File: src/rtl/uart_pkg.sv
`timescale 1ns/1ps
// Shared constants and state encodings for the 3-byte UART word link (receive and transmit sides).
package uart_pkg;

    localparam int         CLK_HZ_DEFAULT = 20_000_000;
    localparam int         BAUD_DEFAULT   = 500_000;
    localparam logic [7:0] UART_HEADER    = 8'd123;

    function automatic int clks_per_bit(input int clk_hz, input int baud);
        return clk_hz / baud;
    endfunction

    typedef enum logic [2:0] {
        BIT_IDLE,
        BIT_START,
        BIT_DATA,
        BIT_STOP,
        BIT_BREAK
    } bit_state_t;

    typedef enum logic [1:0] {
        FRAME_HUNT,
        FRAME_HI,
        FRAME_LO
    } frame_state_t;

endpackage

File: src/rtl/uart_frame_rx_if.sv
`timescale 1ns/1ps
// Received-word bundle: the assembled word and its status strobes.
interface uart_frame_rx_if;
    logic [15:0] data;
    logic        data_rdy;
    logic        frame_err;
    logic        timeout;

    modport master (output data, data_rdy, frame_err, timeout);
    modport slave  (input  data, data_rdy, frame_err, timeout);
endinterface

File: src/rtl/uart_rx_byte.sv
`timescale 1ns/1ps
// 8N1 byte receiver: synchroniser, mid-bit sampling FSM and shift register.
module uart_rx_byte
    import uart_pkg::*;
#(
    parameter int CLKS_PER_BIT = 40
) (
    input  logic       clk_20m,
    input  logic       rst,
    input  logic       rx,
    output logic [7:0] rx_byte,
    output logic       byte_vld,
    output logic       stop_err,
    output logic       busy
);

    localparam int               CNT_W     = $clog2(CLKS_PER_BIT);
    localparam logic [CNT_W-1:0] HALF_LAST = CNT_W'(CLKS_PER_BIT / 2 - 1);
    localparam logic [CNT_W-1:0] FULL_LAST = CNT_W'(CLKS_PER_BIT - 1);

    logic             rx_meta;
    logic             rx_sync;
    logic             rx_prev;
    bit_state_t       state;
    bit_state_t       state_nxt;
    logic [CNT_W-1:0] cnt;
    logic [CNT_W-1:0] cnt_nxt;
    logic [2:0]       bit_idx;
    logic [2:0]       bit_idx_nxt;
    logic [7:0]       shreg;
    logic [7:0]       shreg_nxt;
    logic [7:0]       byte_nxt;
    logic             vld_nxt;
    logic             err_nxt;

    // Preset to idle-high so a reset never looks like a start edge.
    always_ff @(posedge clk_20m) begin
        if (rst) begin
            rx_meta <= 1'b1;
            rx_sync <= 1'b1;
            rx_prev <= 1'b1;
        end else begin
            rx_meta <= rx;
            rx_sync <= rx_meta;
            rx_prev <= rx_sync;
        end
    end

    always_ff @(posedge clk_20m) begin
        if (rst) begin
            state    <= BIT_IDLE;
            cnt      <= '0;
            bit_idx  <= '0;
            shreg    <= '0;
            rx_byte  <= '0;
            byte_vld <= 1'b0;
            stop_err <= 1'b0;
        end else begin
            state    <= state_nxt;
            cnt      <= cnt_nxt;
            bit_idx  <= bit_idx_nxt;
            shreg    <= shreg_nxt;
            rx_byte  <= byte_nxt;
            byte_vld <= vld_nxt;
            stop_err <= err_nxt;
        end
    end

    always_comb begin
        state_nxt   = state;
        cnt_nxt     = cnt;
        bit_idx_nxt = bit_idx;
        shreg_nxt   = shreg;
        byte_nxt    = rx_byte;
        vld_nxt     = 1'b0;
        err_nxt     = 1'b0;

        case (state)
            BIT_IDLE: begin
                if (rx_prev && !rx_sync) begin
                    cnt_nxt   = '0;
                    state_nxt = BIT_START;
                end
            end
            BIT_START: begin
                if (cnt == HALF_LAST) begin
                    cnt_nxt = '0;
                    // A start bit that is high again at mid-bit was only a glitch.
                    if (rx_sync) begin
                        state_nxt = BIT_IDLE;
                    end else begin
                        bit_idx_nxt = '0;
                        state_nxt   = BIT_DATA;
                    end
                end else begin
                    cnt_nxt = cnt + 1'b1;
                end
            end
            BIT_DATA: begin
                if (cnt == FULL_LAST) begin
                    cnt_nxt     = '0;
                    shreg_nxt   = {rx_sync, shreg[7:1]};
                    bit_idx_nxt = bit_idx + 1'b1;
                    if (bit_idx == 3'd7) begin
                        state_nxt = BIT_STOP;
                    end
                end else begin
                    cnt_nxt = cnt + 1'b1;
                end
            end
            BIT_STOP: begin
                if (cnt == FULL_LAST) begin
                    cnt_nxt = '0;
                    if (rx_sync) begin
                        byte_nxt  = shreg;
                        vld_nxt   = 1'b1;
                        state_nxt = BIT_IDLE;
                    end else begin
                        err_nxt   = 1'b1;
                        state_nxt = BIT_BREAK;
                    end
                end else begin
                    cnt_nxt = cnt + 1'b1;
                end
            end
            BIT_BREAK: begin
                // Holding here makes a stuck-low line report a single framing error.
                if (rx_sync) begin
                    state_nxt = BIT_IDLE;
                end
            end
            default: begin
                state_nxt = BIT_IDLE;
            end
        endcase
    end

    assign busy = (state != BIT_IDLE);

endmodule

File: src/rtl/uart_frame_rx.sv
`timescale 1ns/1ps
// Frame receiver: hunts for the header byte, assembles {hi, lo} and drops stalled frames.
module uart_frame_rx
    import uart_pkg::*;
#(
    parameter int         CLK_HZ       = CLK_HZ_DEFAULT,
    parameter int         BAUD         = BAUD_DEFAULT,
    parameter logic [7:0] HEADER       = UART_HEADER,
    parameter int         TIMEOUT_BITS = 40
) (
    input  logic             clk_20m,
    input  logic             rst,
    input  logic             rx,
    uart_frame_rx_if.master  word_if
);

    localparam int               CLKS_PER_BIT = clks_per_bit(CLK_HZ, BAUD);
    localparam int               GAP_LIMIT    = TIMEOUT_BITS * CLKS_PER_BIT;
    localparam int               GAP_W        = $clog2(GAP_LIMIT);
    localparam logic [GAP_W-1:0] GAP_LAST     = GAP_W'(GAP_LIMIT - 1);

    logic [7:0]       rx_byte;
    logic             byte_vld;
    logic             stop_err;
    logic             busy;

    frame_state_t     state;
    frame_state_t     state_nxt;
    logic [7:0]       hi;
    logic [7:0]       hi_nxt;
    logic [GAP_W-1:0] gap;
    logic [GAP_W-1:0] gap_nxt;
    logic [15:0]      data_q;
    logic [15:0]      data_nxt;
    logic             rdy_q;
    logic             rdy_nxt;
    logic             ferr_q;
    logic             to_q;
    logic             to_nxt;

    uart_rx_byte #(
        .CLKS_PER_BIT (CLKS_PER_BIT)
    ) u_rx_byte (
        .clk_20m  (clk_20m),
        .rst      (rst),
        .rx       (rx),
        .rx_byte  (rx_byte),
        .byte_vld (byte_vld),
        .stop_err (stop_err),
        .busy     (busy)
    );

    always_ff @(posedge clk_20m) begin
        if (rst) begin
            state  <= FRAME_HUNT;
            hi     <= '0;
            gap    <= '0;
            data_q <= '0;
            rdy_q  <= 1'b0;
            ferr_q <= 1'b0;
            to_q   <= 1'b0;
        end else begin
            state  <= state_nxt;
            hi     <= hi_nxt;
            gap    <= gap_nxt;
            data_q <= data_nxt;
            rdy_q  <= rdy_nxt;
            ferr_q <= stop_err;
            to_q   <= to_nxt;
        end
    end

    always_comb begin
        state_nxt = state;
        hi_nxt    = hi;
        gap_nxt   = gap;
        data_nxt  = data_q;
        rdy_nxt   = 1'b0;
        to_nxt    = 1'b0;

        case (state)
            FRAME_HUNT: begin
                if (byte_vld && (rx_byte == HEADER)) begin
                    state_nxt = FRAME_HI;
                end
            end
            FRAME_HI: begin
                // A header value here is payload, not a resync.
                if (byte_vld) begin
                    hi_nxt    = rx_byte;
                    state_nxt = FRAME_LO;
                end else if (stop_err) begin
                    state_nxt = FRAME_HUNT;
                end
            end
            FRAME_LO: begin
                if (byte_vld) begin
                    data_nxt  = {hi, rx_byte};
                    rdy_nxt   = 1'b1;
                    state_nxt = FRAME_HUNT;
                end else if (stop_err) begin
                    state_nxt = FRAME_HUNT;
                end
            end
            default: begin
                state_nxt = FRAME_HUNT;
            end
        endcase

        // Inter-byte gap only counts while a frame is open and the line is quiet; a byte wins a tie.
        if ((state == FRAME_HUNT) || busy || byte_vld) begin
            gap_nxt = '0;
        end else if (gap == GAP_LAST) begin
            gap_nxt   = '0;
            to_nxt    = 1'b1;
            state_nxt = FRAME_HUNT;
        end else begin
            gap_nxt = gap + 1'b1;
        end
    end

    assign word_if.data      = data_q;
    assign word_if.data_rdy  = rdy_q;
    assign word_if.frame_err = ferr_q;
    assign word_if.timeout   = to_q;

endmodule

File: src/flat_wrapper.sv
// flat-port wrapper written by rule: the top's interface ports become plain ports
module uart_frame_rx_flat import uart_pkg::*;
#(
    parameter int         CLK_HZ       = CLK_HZ_DEFAULT,
    parameter int         BAUD         = BAUD_DEFAULT,
    parameter logic [7:0] HEADER       = UART_HEADER,
    parameter int         TIMEOUT_BITS = 40
)
  (clk_20m, rst, rx, word_if_data, word_if_data_rdy, word_if_frame_err, word_if_timeout);
  uart_frame_rx_if word_if_i ();
  input  logic clk_20m;
  input  logic rst;
  input  logic rx;
  output wire logic [$bits(word_if_i.data)-1:0] word_if_data;
  output wire logic [$bits(word_if_i.data_rdy)-1:0] word_if_data_rdy;
  output wire logic [$bits(word_if_i.frame_err)-1:0] word_if_frame_err;
  output wire logic [$bits(word_if_i.timeout)-1:0] word_if_timeout;
  assign word_if_data = word_if_i.data;
  assign word_if_data_rdy = word_if_i.data_rdy;
  assign word_if_frame_err = word_if_i.frame_err;
  assign word_if_timeout = word_if_i.timeout;
  uart_frame_rx #(.CLK_HZ(CLK_HZ), .BAUD(BAUD), .HEADER(HEADER), .TIMEOUT_BITS(TIMEOUT_BITS)) u_core (.clk_20m(clk_20m), .rst(rst), .rx(rx), .word_if(word_if_i));
endmodule
File: config.mk
export PLATFORM = ihp-sg13g2
export DESIGN_NAME = uart_frame_rx_flat
export DESIGN_NICKNAME = d
export VERILOG_FILES = /design/src/rtl/uart_pkg.sv /design/src/rtl/uart_frame_rx_if.sv /design/src/rtl/uart_rx_byte.sv /design/src/rtl/uart_frame_rx.sv /design/src/flat_wrapper.sv
export SDC_FILE = /design/constraint.sdc
export NUM_CORES = 1
export LEC_CHECK = 0
export ABC_AREA = 1
export BUFFER_PORTS_ARGS = -buffer_cell sg13g2_buf_2
export CORE_MARGIN = 20
export CORE_UTILIZATION = 60
export CTS_CLUSTER_DIAMETER = 60
export DETAILED_ROUTE_END_ITERATION = 8
export GPL_TIMING_DRIVEN = 0
export PLACE_DENSITY = 0.9
export SYNTH_ARGS = -nofsm -noshare
export SYNTH_HDL_FRONTEND = slang
export SYNTH_SLANG_ARGS = --single-unit
File: constraint.sdc
create_clock -name clk_20m -period 3.2 [get_ports clk_20m]
set_input_delay 0.64 -clock clk_20m [delete_from_list [all_inputs] [get_ports clk_20m]]
set_output_delay 0.64 -clock clk_20m [all_outputs]
set_load 0.02 [all_outputs]
Word-level counts from Yosys, hierarchy flattened:

Index checks and enable logic that the tools add are counted.

* register bits: 73
* word-level logic and storage cells: 91
* output and inout port bits: 19

* bitwise operators: 3
* equal/unequal tests: 18
* $add $sub $neg: 3
* reductions and logical operators: 22
* mux-type cells: 28

Operator list (number)
* 2-to-1 mux 3 bit: 10
* 2-to-1 mux 6 bit: 3
* one-hot mux 6 bit (3 select lines): 1
* one-hot mux 3 bit (5 select lines): 1
* 2-to-1 mux 2 bit: 7
* inequality test 2 bit (second input constant): 7
* adder 11 x 1 -> 11 bit (second input constant): 1
* equality test 11 bit (second input constant): 1
* equality test 8 x 7 -> 1 bit (second input constant): 1
* AND reduction 2 bit: 4
* adder 6 x 1 -> 6 bit (second input constant): 1
* equality test 3 x 2 -> 1 bit (second input constant): 2
* equality test 3 bit (second input constant): 2
* equality test 6 x 5 -> 1 bit (second input constant): 1
* equality test 6 bit (second input constant): 1
* one-hot mux 2 bit (3 select lines): 1
* one-hot mux 3 bit (2 select lines): 1
* AND reduction 6 bit: 1
* nonzero test 3 bit: 2
* OR reduction 2 bit: 3
* OR reduction 3 bit: 2
* 2-to-1 mux 1 bit: 4
* AND reduction 4 bit: 1
* adder 3 x 1 -> 3 bit (second input constant): 1
* other kinds (11): 15

Depth between registers and ports, before layout:

Gate-level depths: netlist of run 1.

* depth in word-level cells: 6
* mapped depth: 11

Cells and area by module:

Synthesis of run 1 repeated with hierarchy kept, for this count alone.

* cell total of the unflattened synthesis: 364
* area, all modules: 6023.8 um^2

By module, submodules not included
* uart_frame_rx: cells an instance 180, instances 1, area an instance 3117.1 um^2, seq. area each 1959.6 um^2
* uart_rx_byte: cells an instance 184, instances 1, area an instance 2906.7 um^2, seq. area each 1616.6 um^2

Worst setup path before layout of run 1:

OpenSTA, ideal clock, no wires.

* kind: input-to-reg
* from: input rst
* to: register u_core.u_rx_byte.rx_byte[1]
* library setup time: 0.124 ns
* cell stages on the path: 5
* data required time: 3.076 ns
* path slack: 1.965 ns
* path buffers: 2
* arrival time: 1.112 ns
* cells stage by stage: inv_1 -> buf_1 -> buf_1 -> o21ai_1 -> a21oi_1

RTL lines
* start, declared: line flat_wrapper.sv:12 `input logic rst;`
* end signal, assigned: line uart_rx_byte.sv:63 `rx_byte <= byte_nxt;`
* end, declared: line uart_rx_byte.sv:11 `output logic [7:0] rx_byte,`

==> results of run 1 <==
-- where the power goes --
part           total (uW)  internal, uW  switching, uW
combinational        63.3          16.5           46.7
sequential           1250          1240           5.31
clock                 629           384            246
total                1940          1640            298
-- sequential cells by signal (all words and copies together), names as in the netlist --
| register | cells |
|---|---|
| u_core.u_rx_byte.rx_sync | 1 |
| u_core.hi | 8 |
| u_core.word_if.data | 16 |
| u_core.u_rx_byte.shreg | 8 |
| u_core.u_rx_byte.rx_byte | 8 |
| u_core.u_rx_byte.state | 3 |
| u_core.u_rx_byte.byte_vld | 1 |
| u_core.u_rx_byte.stop_err | 1 |
| u_core.word_if.data_rdy | 1 |
| u_core.u_rx_byte.bit_idx | 3 |
| u_core.u_rx_byte.cnt | 6 |
| u_core.gap | 11 |
| u_core.u_rx_byte.rx_prev | 1 |
| u_core.state | 2 |
| u_core.word_if.frame_err | 1 |
| u_core.u_rx_byte.rx_meta | 1 |
| u_core.word_if.timeout | 1 |
-- final cells by class --
cell class / count / area share, %
inverters: 53 / 4.394
clock inverters: 7 / 0.5334
multi-input cells: 214 / 27.05
flip-flops and latches: 73 / 50.06
repair buffers: 33 / 3.886
tie cells: 73 / 7.417
plain buffers: 11 / 1.168
clock buffers: 17 / 5.486
-- cell families (layout without fill, tap and decap cells) --
logic type	count (synthesis)	count (layout)
other	1	73
DFF	73	73
and+or+nand+nor	114	114
AOI/OAI and AO/OA	100	100
buffers and inverters	64	121
-- through the flow --
stage | util (%) | total power (uW)
floorplan | - | 1303
global placement | 70.91 | 1313
detailed placement | 71.84 | 1317
CTS | 76.45 | 1943
global route | 76.45 | 1992
finish | 76.45 | 1938
-- worst max-delay path, delay by kind of cell --
kind	cells	cell delay, ns
AO/OA/AOI/OAI	2	0.17
buffers and inverters	6	0.80
-- layer usage --
layer,share of wire (%),GRT usage [%]
Metal4,3.4,0
Metal2,58,21.14
Metal3,38,9.909
Metal5,0.23,0
-- final timing paths --
| kind | startpoint | endpoint | slack (ns) | depth (start not counted) |
|---|---|---|---|---|
| worst max register to register | u_core.u_rx_byte.cnt[5]$_SDFFE_PP0P_ | u_core.u_rx_byte.shreg[3]$_SDFFE_PP0P_ | 1.96 | 9 |
| worst min register to register | u_core.u_rx_byte.rx_meta$_SDFF_PP1_ | u_core.u_rx_byte.rx_sync$_SDFF_PP1_ | 0.27 | 1 |
| worst min-delay path | u_core.u_rx_byte.rx_meta$_SDFF_PP1_ | u_core.u_rx_byte.rx_sync$_SDFF_PP1_ | 0.27 | 1 |
| worst max-delay path | rst | u_core.hi[1]$_SDFFE_PP0P_ | 1.80 | 8 |
-- cells in the final DEF, fill, tap and decap left out, drive strengths merged, types with 8 or more instances in the layout --
cell    netlist  routed
nand2        25      25
buf          11      61
o21ai        48      48
nor2         34      34
dfrbpq       73      73
nor2b         8       8
nand3        11      11
inv          53      60
nor3         26      26
a21oi        51      51
tiehi         1      73
==> metrics.cfg, run 1 <==
[placement]
gp_congestion=0.4705
dpl.hpwl_mm=7.178
dp_slack_ns=1.460
placed_area_sq_um=6713
place_inst=457
port_buffers=21

[global_route]
antenna_found_initial=0
grt_max_degree=17
grt_pass1_wl_mm=16.21
grt.total_usage_pct=7.398
grt_pass1_vias=2640
overflow=0

[yosys]
synth-simple-area-share_pct=17.31
synth_cells=352
ys_seq_area_share_pct=60.48
ys_types=25
ys.flop_type=dfrbpq_1
yosysTopAreaCell=dfrbpq_1
synth-xor-area-share_pct=0
synthTopCellsByCount=73 x dfrbpq_1, 51 x a21oi_1, 48 x o21ai_1
synth-compound-area-share_pct=15.37
synthMuxAreaShare_pct=0
yosys_warnings=1
synth_comb_area_leader=simple AND/OR/NAND/NOR gates
syn_area_per_cell_sq_um=16.80
syn_area_sq_um=5913
synth_seq_cells=73
synthTopCellsByArea=dfrbpq_1 60%, a21oi_1 7.8%, o21ai_1 7.4%
synth_most_common_cell=dfrbpq_1
synth_top_area_share_pct=60.48

[timing]
slew_headroom_pct=87.17
drv_fanout=1
drv_slew=0
clock-skew-final_ns=0.006325
finalSetupViolations=0
fin_crit_ns=1.396
rsz0062_at_grt=no
fin_hold_ws_ns=0.2719
hold_viol=0
tns_ns=0
worst_pin_slew_ns=0.3218
worst_slack_ns=1.804
fmax_ghz=0.7166
finalCritPeriodShare_pct=43.61

[worst_setup_path]
crit_top_cell=buf_1
end_kind=flop
cp_max_fo=8
slowest_stage=buf_1
cp-start-kind=input pin
worstSetupPathType=input pin to flop
worstPathRequired_ns=3.42
critPathArrivalTime_ns=1.61
cpPeakStageDelay_ns=0.20
path_cells=buf_2 > inv_1 > buf_1 > buf_1 > buf_1 > buf_1 > o21ai_1 > a21oi_1

[final_layout]
area_growth_pct=20.80
fin_cells=481
drive_gt1_share_pct=13.72
num_antenna_cells=0
regArea_sq_um=3576
n_fill_cell=372
final_nets=479
fin_area_sq_um=7143
multi_input_area_sq_um=1932

[clock_tree]
ctsResizeCount=0
htree_num_levels=4
cts-root-buf=buf_4
cts_tree=built
cts_setup_buffers=0
numCtsBuffers=17
clkSinkCount=73
postCtsHoldBufs=0
clkTransAtPathRegs_ns=0.03
clock_latency_ns=0.34
cts_buffer_depth=2

[power]
powerDensity_nw_per_um2=271.3
leakage_uw=0.1820
ir_worst_vdd_uv=2142

[routing]
drtAntennaViolNets=0
wl_mm=9.819
wl_per_cell_microns=20.41
metal4_length_microns=330
metal2_length_mm=5.690
wl_metal3_mm=3.775
drcViolationCount=0
vias=2674
drt_iter0_drc=195
firstDrtPassIters=4
via_per_inst=5.559

[outcome]
status=finished, violations left
violations=max-fanout violations

[floorplanning]
fp-row-count=25
die-area_sq_um=19400
start_util_pct=63.28
core_area_sq_um=9344
die_w_microns=139.3
die_h_microns=139.3
ios=22
nWellTaps=0

[hold_path]
min_path_type=flop to flop

[run]
cap_violations=0

No activity file was read; power rests on OpenSTA's default activity.
==> run 2: changes to the inputs <==
--- a/config.mk
+++ b/config.mk
@@ -5,14 +5,14 @@
 export SDC_FILE = /design/constraint.sdc
 export NUM_CORES = 1
 export LEC_CHECK = 0
-export ABC_AREA = 1
+export ABC_AREA = 0
 export BUFFER_PORTS_ARGS = -buffer_cell sg13g2_buf_2
 export CORE_MARGIN = 20
-export CORE_UTILIZATION = 60
+export CORE_UTILIZATION = 53
 export CTS_CLUSTER_DIAMETER = 60
 export DETAILED_ROUTE_END_ITERATION = 8
 export GPL_TIMING_DRIVEN = 0
-export PLACE_DENSITY = 0.9
+export PLACE_DENSITY = 0.84
 export SYNTH_ARGS = -nofsm -noshare
 export SYNTH_HDL_FRONTEND = slang
 export SYNTH_SLANG_ARGS = --single-unit
==> constraint.sdc (replaced) <==
create_clock -name clk_20m -period 1.27 [get_ports clk_20m]
set_input_delay 0.254 -clock clk_20m [delete_from_list [all_inputs] [get_ports clk_20m]]
set_output_delay 0.254 -clock clk_20m [all_outputs]
set_load 0.02 [all_outputs]
==> metrics.cfg, run 2 <==
[timing]
worst_pin_slew_ns=0.2408  ; -0.08095 ns
clock-skew-final_ns=0.003664  ; -0.002661 ns
finalSetupViolations=0  ; unchanged
slew_headroom_pct=90.40  ; +3.2 points
worst_slack_ns=0.06731  ; -1.737 ns
tns_ns=0  ; unchanged
drv_fanout=1  ; unchanged
fmax_ghz=0.8315
drv_slew=0  ; unchanged
finalCritPeriodShare_pct=94.70
fin_crit_ns=1.203
hold_viol=0  ; unchanged

[clock_tree]
htree_num_levels=4  ; unchanged
cts-root-buf=buf_4
clkSinkCount=73  ; unchanged
cts_tree=built
numCtsBuffers=17  ; unchanged
clkTransAtPathRegs_ns=0.03  ; about the same
cts_buffer_depth=2  ; unchanged
clock_latency_ns=0.33  ; about the same

[worst_setup_path]
timing.critical_path.from=u_core.u_rx_byte.cnt[2]$_SDFFE_PP0P_
critPathArrivalTime_ns=1.41  ; -0.20 ns
cp_max_fo=8  ; unchanged
worstSetupPathType=flop to flop
path_buf_inv=3  ; -3
endpoint=u_core.u_rx_byte.rx_byte[5]$_SDFFE_PP0P_
reg2regPathDepth=8  ; -1
reg2reg_slack_ns=0.07  ; -1.89 ns
r2r-start=u_core.u_rx_byte.cnt[2]$_SDFFE_PP0P_
reg2reg_to=u_core.u_rx_byte.rx_byte[5]$_SDFFE_PP0P_
path_cells=and3_2 > and3_1 > buf_4 > nand4_1 > buf_2 > buf_2 > nand2_1 > a21oi_1
cpLargestDelayFamily=simple AND/OR/NAND/NOR gates
end_kind=flop
slowest_stage=dfrbpq_1
crit_top_cell=buf_2
path_depth=8  ; unchanged
worstPathRequired_ns=1.48  ; -1.94 ns
cp-start-kind=flop
cpPeakStageDelay_ns=0.21  ; about the same

[power]
switching_share_pct=14.45  ; -0.91 points
ir_worst_vdd_uv=10620  ; +400%
p_sw_uw=691.5  ; +130%
seqPwrFrac_pct=65.0  ; +0.7 points
leakage_uw=0.2509  ; +38%
powerDensity_nw_per_um2=643.2  ; +140%
p_int_uw=4094  ; +150%
combPwrFrac_pct=1.9  ; -1.4 points
p_clk_share_pct=33.1  ; +0.6 points

[yosys]
ys.flop_type=dfrbpq_1
synth_seq_cells=73  ; unchanged
ys_seq_area_share_pct=58.51  ; -2.0 points
synth_most_common_cell=nand2_1
yosys_warnings=1  ; unchanged
synth-simple-area-share_pct=24.79  ; +7.5 points
syn_area_sq_um=6113  ; +3.4%
synth-xor-area-share_pct=3.087  ; +3.1 points
synth-compound-area-share_pct=10.24  ; -5.1 points
synth_cells=363  ; +3.1%
synth_comb_area_leader=simple AND/OR/NAND/NOR gates
ys_types=30  ; +20%
yosysTopAreaCell=dfrbpq_1
synthTopCellsByCount=97 x nand2_1, 73 x dfrbpq_1, 51 x a21oi_1
syn_area_per_cell_sq_um=16.84  ; +0.24%
synth_top_area_share_pct=58.51  ; -2.0 points
synthMuxAreaShare_pct=0.2968  ; +0.30 points
synthTopCellsByArea=dfrbpq_1 59%, nand2_1 12%, a21oi_1 7.6%

[placement]
gp_congestion=0.4792  ; +1.8%
dp_slack_ns=-0.1172  ; -1.577 ns
placed_area_sq_um=6927  ; +3.2%
place_inst=470  ; +2.8%
port_buffers=21  ; unchanged
dpl.hpwl_mm=7.496  ; +4.4%

[final_layout]
final_core_util_pct=68.11  ; -8.3 points
drive_gt1_share_pct=12.10  ; -1.6 points
n_fill_cell=537  ; +44%
largest_register_ffs=16  ; unchanged
num_antenna_cells=0  ; unchanged
area_growth_pct=21.73
final_cell_mix=96 x nand2_1, 73 x tiehi, 71 x dfrbpq_1, 50 x a21oi_1, 30 x nor2_1
final_common_cell=nand2_1
fin_area_sq_um=7441  ; +4.2%
fin_cells=496  ; +3.1%
final_nets=494  ; +3.1%

[outcome]
violations=max-fanout violations
status=finished, violations left

[hold_path]
min_path_type=input pin to flop

[global_route]
grt_pass1_vias=2756  ; +4.4%
overflow=0  ; unchanged
grt_pass1_wl_mm=16.52  ; +1.9%
antenna_found_initial=0  ; unchanged
grt_max_degree=17  ; unchanged
grt.total_usage_pct=6.719  ; -0.68 points

[floorplanning]
core_area_sq_um=10920  ; +17%
die_w_microns=147.4  ; +5.8%
ios=22  ; unchanged
die-area_sq_um=21730  ; +12%
die_h_microns=147.4  ; +5.8%
fp-row-count=27  ; +8.0%
nWellTaps=0  ; unchanged
start_util_pct=55.95  ; -7.3 points

[routing]
wl_metal3_mm=4.111  ; +8.9%
drt_iter0_drc=165  ; -15%
via_per_inst=5.488  ; -1.3%
metal4_length_microns=332  ; +0.61%
drcViolationCount=0  ; unchanged
firstDrtPassIters=4  ; unchanged
vias=2722  ; +1.8%
wl_per_cell_microns=20.59  ; +0.86%
drtAntennaViolNets=0  ; unchanged
metal2_length_mm=5.769  ; +1.4%
wl_mm=10.21  ; +4.0%

[run]
cap_violations=0  ; unchanged

==> run 2: kinds of logic (layout without fill, tap and decap cells) <==
family / after synthesis / after routing
XOR/XNOR: 13 / 13
buffers and inverters: 23 / 84
flip-flops: 73 / 73
other: 1 / 73
AO/OA/AOI/OAI: 66 / 66
multiplexers: 1 / 1
AND/OR/NAND/NOR: 186 / 186
==> run 2: through the flow <==
step / hold slack (ns) / power (uW)
finish: 0.08896 / 4786
global route: 0.06369 / 4916
CTS: 0.07418 / 4805
detailed placement: 0.2752 / 3225
global placement: 0.2707 / 3218
floorplan: 0.2569 / 3202
==> run 2: cell type report <==
| cell class | count | area, sq um | area share, % |
|---|---|---|---|
| buffer | 17 | 152.4 | 2.048 |
| clock buffer | 17 | 391.9 | 5.267 |
| clock inverter | 7 | 38.10 | 0.5121 |
| inverter | 5 | 27.22 | 0.3658 |
| multi-input combinational | 266 | 2379 | 31.97 |
| sequential | 73 | 3580 | 48.11 |
| tie | 73 | 529.8 | 7.120 |
| timing repair buffer | 38 | 342.9 | 4.609 |
==> run 2: worst min path at each step <==
stage | slack [ns] | cells after the start | end | start
floorplan | 0.26 | 1 | u_core.word_if.frame_err$_SDFF_PP0_ | u_core.u_rx_byte.stop_err$_SDFF_PP0_
global placement | 0.27 | 1 | u_core.u_rx_byte.rx_sync$_SDFF_PP1_ | u_core.u_rx_byte.rx_meta$_SDFF_PP1_
detailed placement | 0.28 | 1 | u_core.u_rx_byte.rx_sync$_SDFF_PP1_ | u_core.u_rx_byte.rx_meta$_SDFF_PP1_
CTS | 0.07 | 2 | u_core.u_rx_byte.rx_meta$_SDFF_PP1_ | rx
global route | 0.06 | 2 | u_core.u_rx_byte.rx_meta$_SDFF_PP1_ | rx
finish | 0.09 | 2 | u_core.u_rx_byte.rx_meta$_SDFF_PP1_ | rx
==> run 2: per-layer routing <==
layer	share of wire (%)	track usage (%)	up-vias
Metal1	-	-	1463
Metal2	56	17.74	1201
Metal3	40	10.00	58
Metal4	3.3	0.1070	0
Metal5	0	0	-
==> run 2: what timing repair did <==
| item | 4_1_cts | 5_1_grt |
|---|---|---|
| pin swaps | 1 | 3 |
| endpoints found under the setup margin | 21 | 33 |
| hold buffers | 0 | 0 |
| setup buffers | 2 | 1 |
| resized for setup | 3 | 10 |
==> run 2: power by group through the flow <==
| stage | Sequential, uW | Combinational [uW] | Clock, uW |
|---|---|---|---|
| 5_1_grt | 3110 | 102 | 1700 |
| 6_report | 3110 | 89.0 | 1590 |
| 2_1_floorplan | 3140 | 60.1 | 0 |
| 3_5_place_dp | 3140 | 82.2 | 0 |
| 3_3_place_gp | 3140 | 74.7 | 0 |
| 4_1_cts | 3110 | 82.4 | 1610 |
==> run 3: changes to the inputs <==
--- a/config.mk
+++ b/config.mk
@@ -13,6 +13,7 @@
 export DETAILED_ROUTE_END_ITERATION = 8
 export GPL_TIMING_DRIVEN = 0
 export PLACE_DENSITY = 0.84
+export RECOVER_POWER = 25
 export SYNTH_ARGS = -nofsm -noshare
 export SYNTH_HDL_FRONTEND = slang
 export SYNTH_SLANG_ARGS = --single-unit
==> metrics.cfg, run 3 (same netlist as run 2, synthesis figures left out) <==
[routing]
drcViolationCount=0  ; unchanged
routed.top_layer=Metal4
metal4_length_microns=372  ; +12%
metal2_length_mm=5.723  ; -0.80%
drt_iter0_drc=158  ; -4.2%
wl_mm=10.20  ; -0.16%
vias=2727  ; +0.18%
via_per_inst=5.498  ; +0.18%
firstDrtPassIters=4  ; unchanged
wl_per_cell_microns=20.56  ; -0.16%
drtAntennaViolNets=0  ; unchanged
wl_metal3_mm=4.100  ; -0.27%

[global_route]
grt.total_usage_pct=6.719  ; unchanged
antenna_found_initial=0  ; unchanged
grt_max_degree=17  ; unchanged
grt_pass1_wl_mm=16.52  ; unchanged
overflow=0  ; unchanged
grt_pass1_vias=2756  ; unchanged

[outcome]
status=finished, violations left
violations=max-fanout violations

[final_layout]
final_cell_mix=96 x nand2_1, 73 x tiehi, 71 x dfrbpq_1, 50 x a21oi_1, 38 x buf_1
num_antenna_cells=0  ; unchanged
final_nets=494  ; unchanged
area_growth_pct=21.25
final_core_util_pct=67.85  ; -0.27 points
final_common_cell=nand2_1
fin_cells=496  ; unchanged
largest_register_ffs=16  ; unchanged
drive_gt1_share_pct=8.871  ; -3.2 points

[floorplanning]
die-area_sq_um=21730  ; unchanged
die_w_microns=147.4  ; unchanged
nWellTaps=0  ; unchanged
core_area_sq_um=10920  ; unchanged
fp-row-count=27  ; unchanged
start_util_pct=55.95  ; unchanged
ios=22  ; unchanged
die_h_microns=147.4  ; unchanged

[timing]
tns_ns=0  ; unchanged
finalSetupViolations=0  ; unchanged
fin_crit_ns=1.204  ; +0.001480 ns
clock-skew-final_ns=0.003655  ; -0.000009330 ns
drv_fanout=1  ; unchanged
fmax_ghz=0.8305  ; -0.12%
hold_viol=0  ; unchanged
drv_slew=0  ; unchanged
finalCritPeriodShare_pct=94.82  ; +0.12 points
slew_headroom_pct=90.40  ; about the same
worst_pin_slew_ns=0.2406  ; -0.0002069 ns

[worst_setup_path]
cp_max_fo=8  ; unchanged
critPathArrivalTime_ns=1.41  ; about the same
cpLargestDelayFamily=simple AND/OR/NAND/NOR gates
end_kind=flop
cpPeakStageDelay_ns=0.21  ; about the same
crit_top_cell=buf_2
worstPathRequired_ns=1.48  ; about the same
slowest_stage=dfrbpq_1
worstSetupPathType=flop to flop
path_cells=and3_2 > and3_1 > buf_4 > nand4_1 > buf_2 > buf_2 > nand2_1 > a21oi_1
cp-start-kind=flop
path_buf_inv=3  ; unchanged

[clock_tree]
numCtsBuffers=17  ; unchanged
clkSinkCount=73  ; unchanged
cts_tree=built
cts-root-buf=buf_4
clock_latency_ns=0.33  ; about the same
cts_buffer_depth=2  ; unchanged
htree_num_levels=4  ; unchanged
postCtsHoldBufs=0  ; unchanged
clkTransAtPathRegs_ns=0.03  ; about the same

[power]
powerDensity_nw_per_um2=645.6  ; +0.37%
ir_worst_vdd_uv=10420  ; -1.9%
leakage_uw=0.2511  ; about the same

[placement]
dpl.hpwl_mm=7.496  ; unchanged
place_inst=470  ; unchanged
gp_congestion=0.4792  ; unchanged
port_buffers=21  ; unchanged

[hold_path]
min_path_type=input pin to flop

[run]
cap_violations=0  ; unchanged

-- run 3: layer usage --
layer | up-vias | GRT usage, %
Metal4 | 0 | 0.1070
Metal3 | 65 | 10.00
Metal1 | 1462 | -
Metal5 | - | 0
Metal2 | 1200 | 17.74
-- run 3: path summary, 6_finish.rpt --
kind                                                           start                                       end  slack, ns  cells after the start
worst max-delay path            u_core.u_rx_byte.cnt[2]$_SDFFE_PP0P_  u_core.u_rx_byte.rx_byte[5]$_SDFFE_PP0P_       0.07                      8
worst min-delay path                                              rx       u_core.u_rx_byte.rx_meta$_SDFF_PP1_       0.09                      2
worst max register to register  u_core.u_rx_byte.cnt[2]$_SDFFE_PP0P_  u_core.u_rx_byte.rx_byte[5]$_SDFFE_PP0P_       0.07                      8
worst min register to register   u_core.u_rx_byte.rx_meta$_SDFF_PP1_       u_core.u_rx_byte.rx_sync$_SDFF_PP1_       0.29                      1
-- run 3: repair_timing --
item | in CTS | in global routing
endpoints found under the setup margin | 21 | 33
gates resized for setup | 3 | 10
setup buffers | 2 | 1
pin swaps | 1 | 3
-- run 3: per-stage QoR --
step           setup slack, ns  area, sq um  total power (uW)  hold WS, ns
3_3_place_gp           0.04390         6826              3218       0.2707
4_1_cts              0.0005419         7381              4805      0.07418
3_5_place_dp           -0.1172         6927              3225       0.2752
5_1_grt               -0.01578         7412              4916      0.06369
6_report               0.06583         7412              4785      0.08894
2_1_floorplan           0.1936         6635              3202       0.2569
-- run 3: layout make-up --
class / count / area, sq um
repair buffers: 38 / 313.9
flip-flops and latches: 73 / 3580
plain buffers: 17 / 152.4
multi-input cells: 266 / 2379
inverters: 5 / 27.22
fillers: 541 / 3513
clock inverters: 7 / 38.10
tie cells: 73 / 529.8
clock buffers: 17 / 391.9
-- run 3: power by group --
part / switching (uW) / total, uW / internal [uW]
Combinational: 67.2 / 88.8 / 21.6
Clock: 619 / 1580 / 965
Sequential: 4.14 / 3110 / 3110
Total: 690 / 4790 / 4090
-- run 3: worst reg2reg max path, stage by stage, from the launching register on --
cell,delay (ns)
dfrbpq_1,0.21
and3_2,0.15
and3_1,0.13
buf_4,0.11
nand4_1,0.11
buf_2,0.11
buf_2,0.11
nand2_1,0.07
a21oi_1,0.08
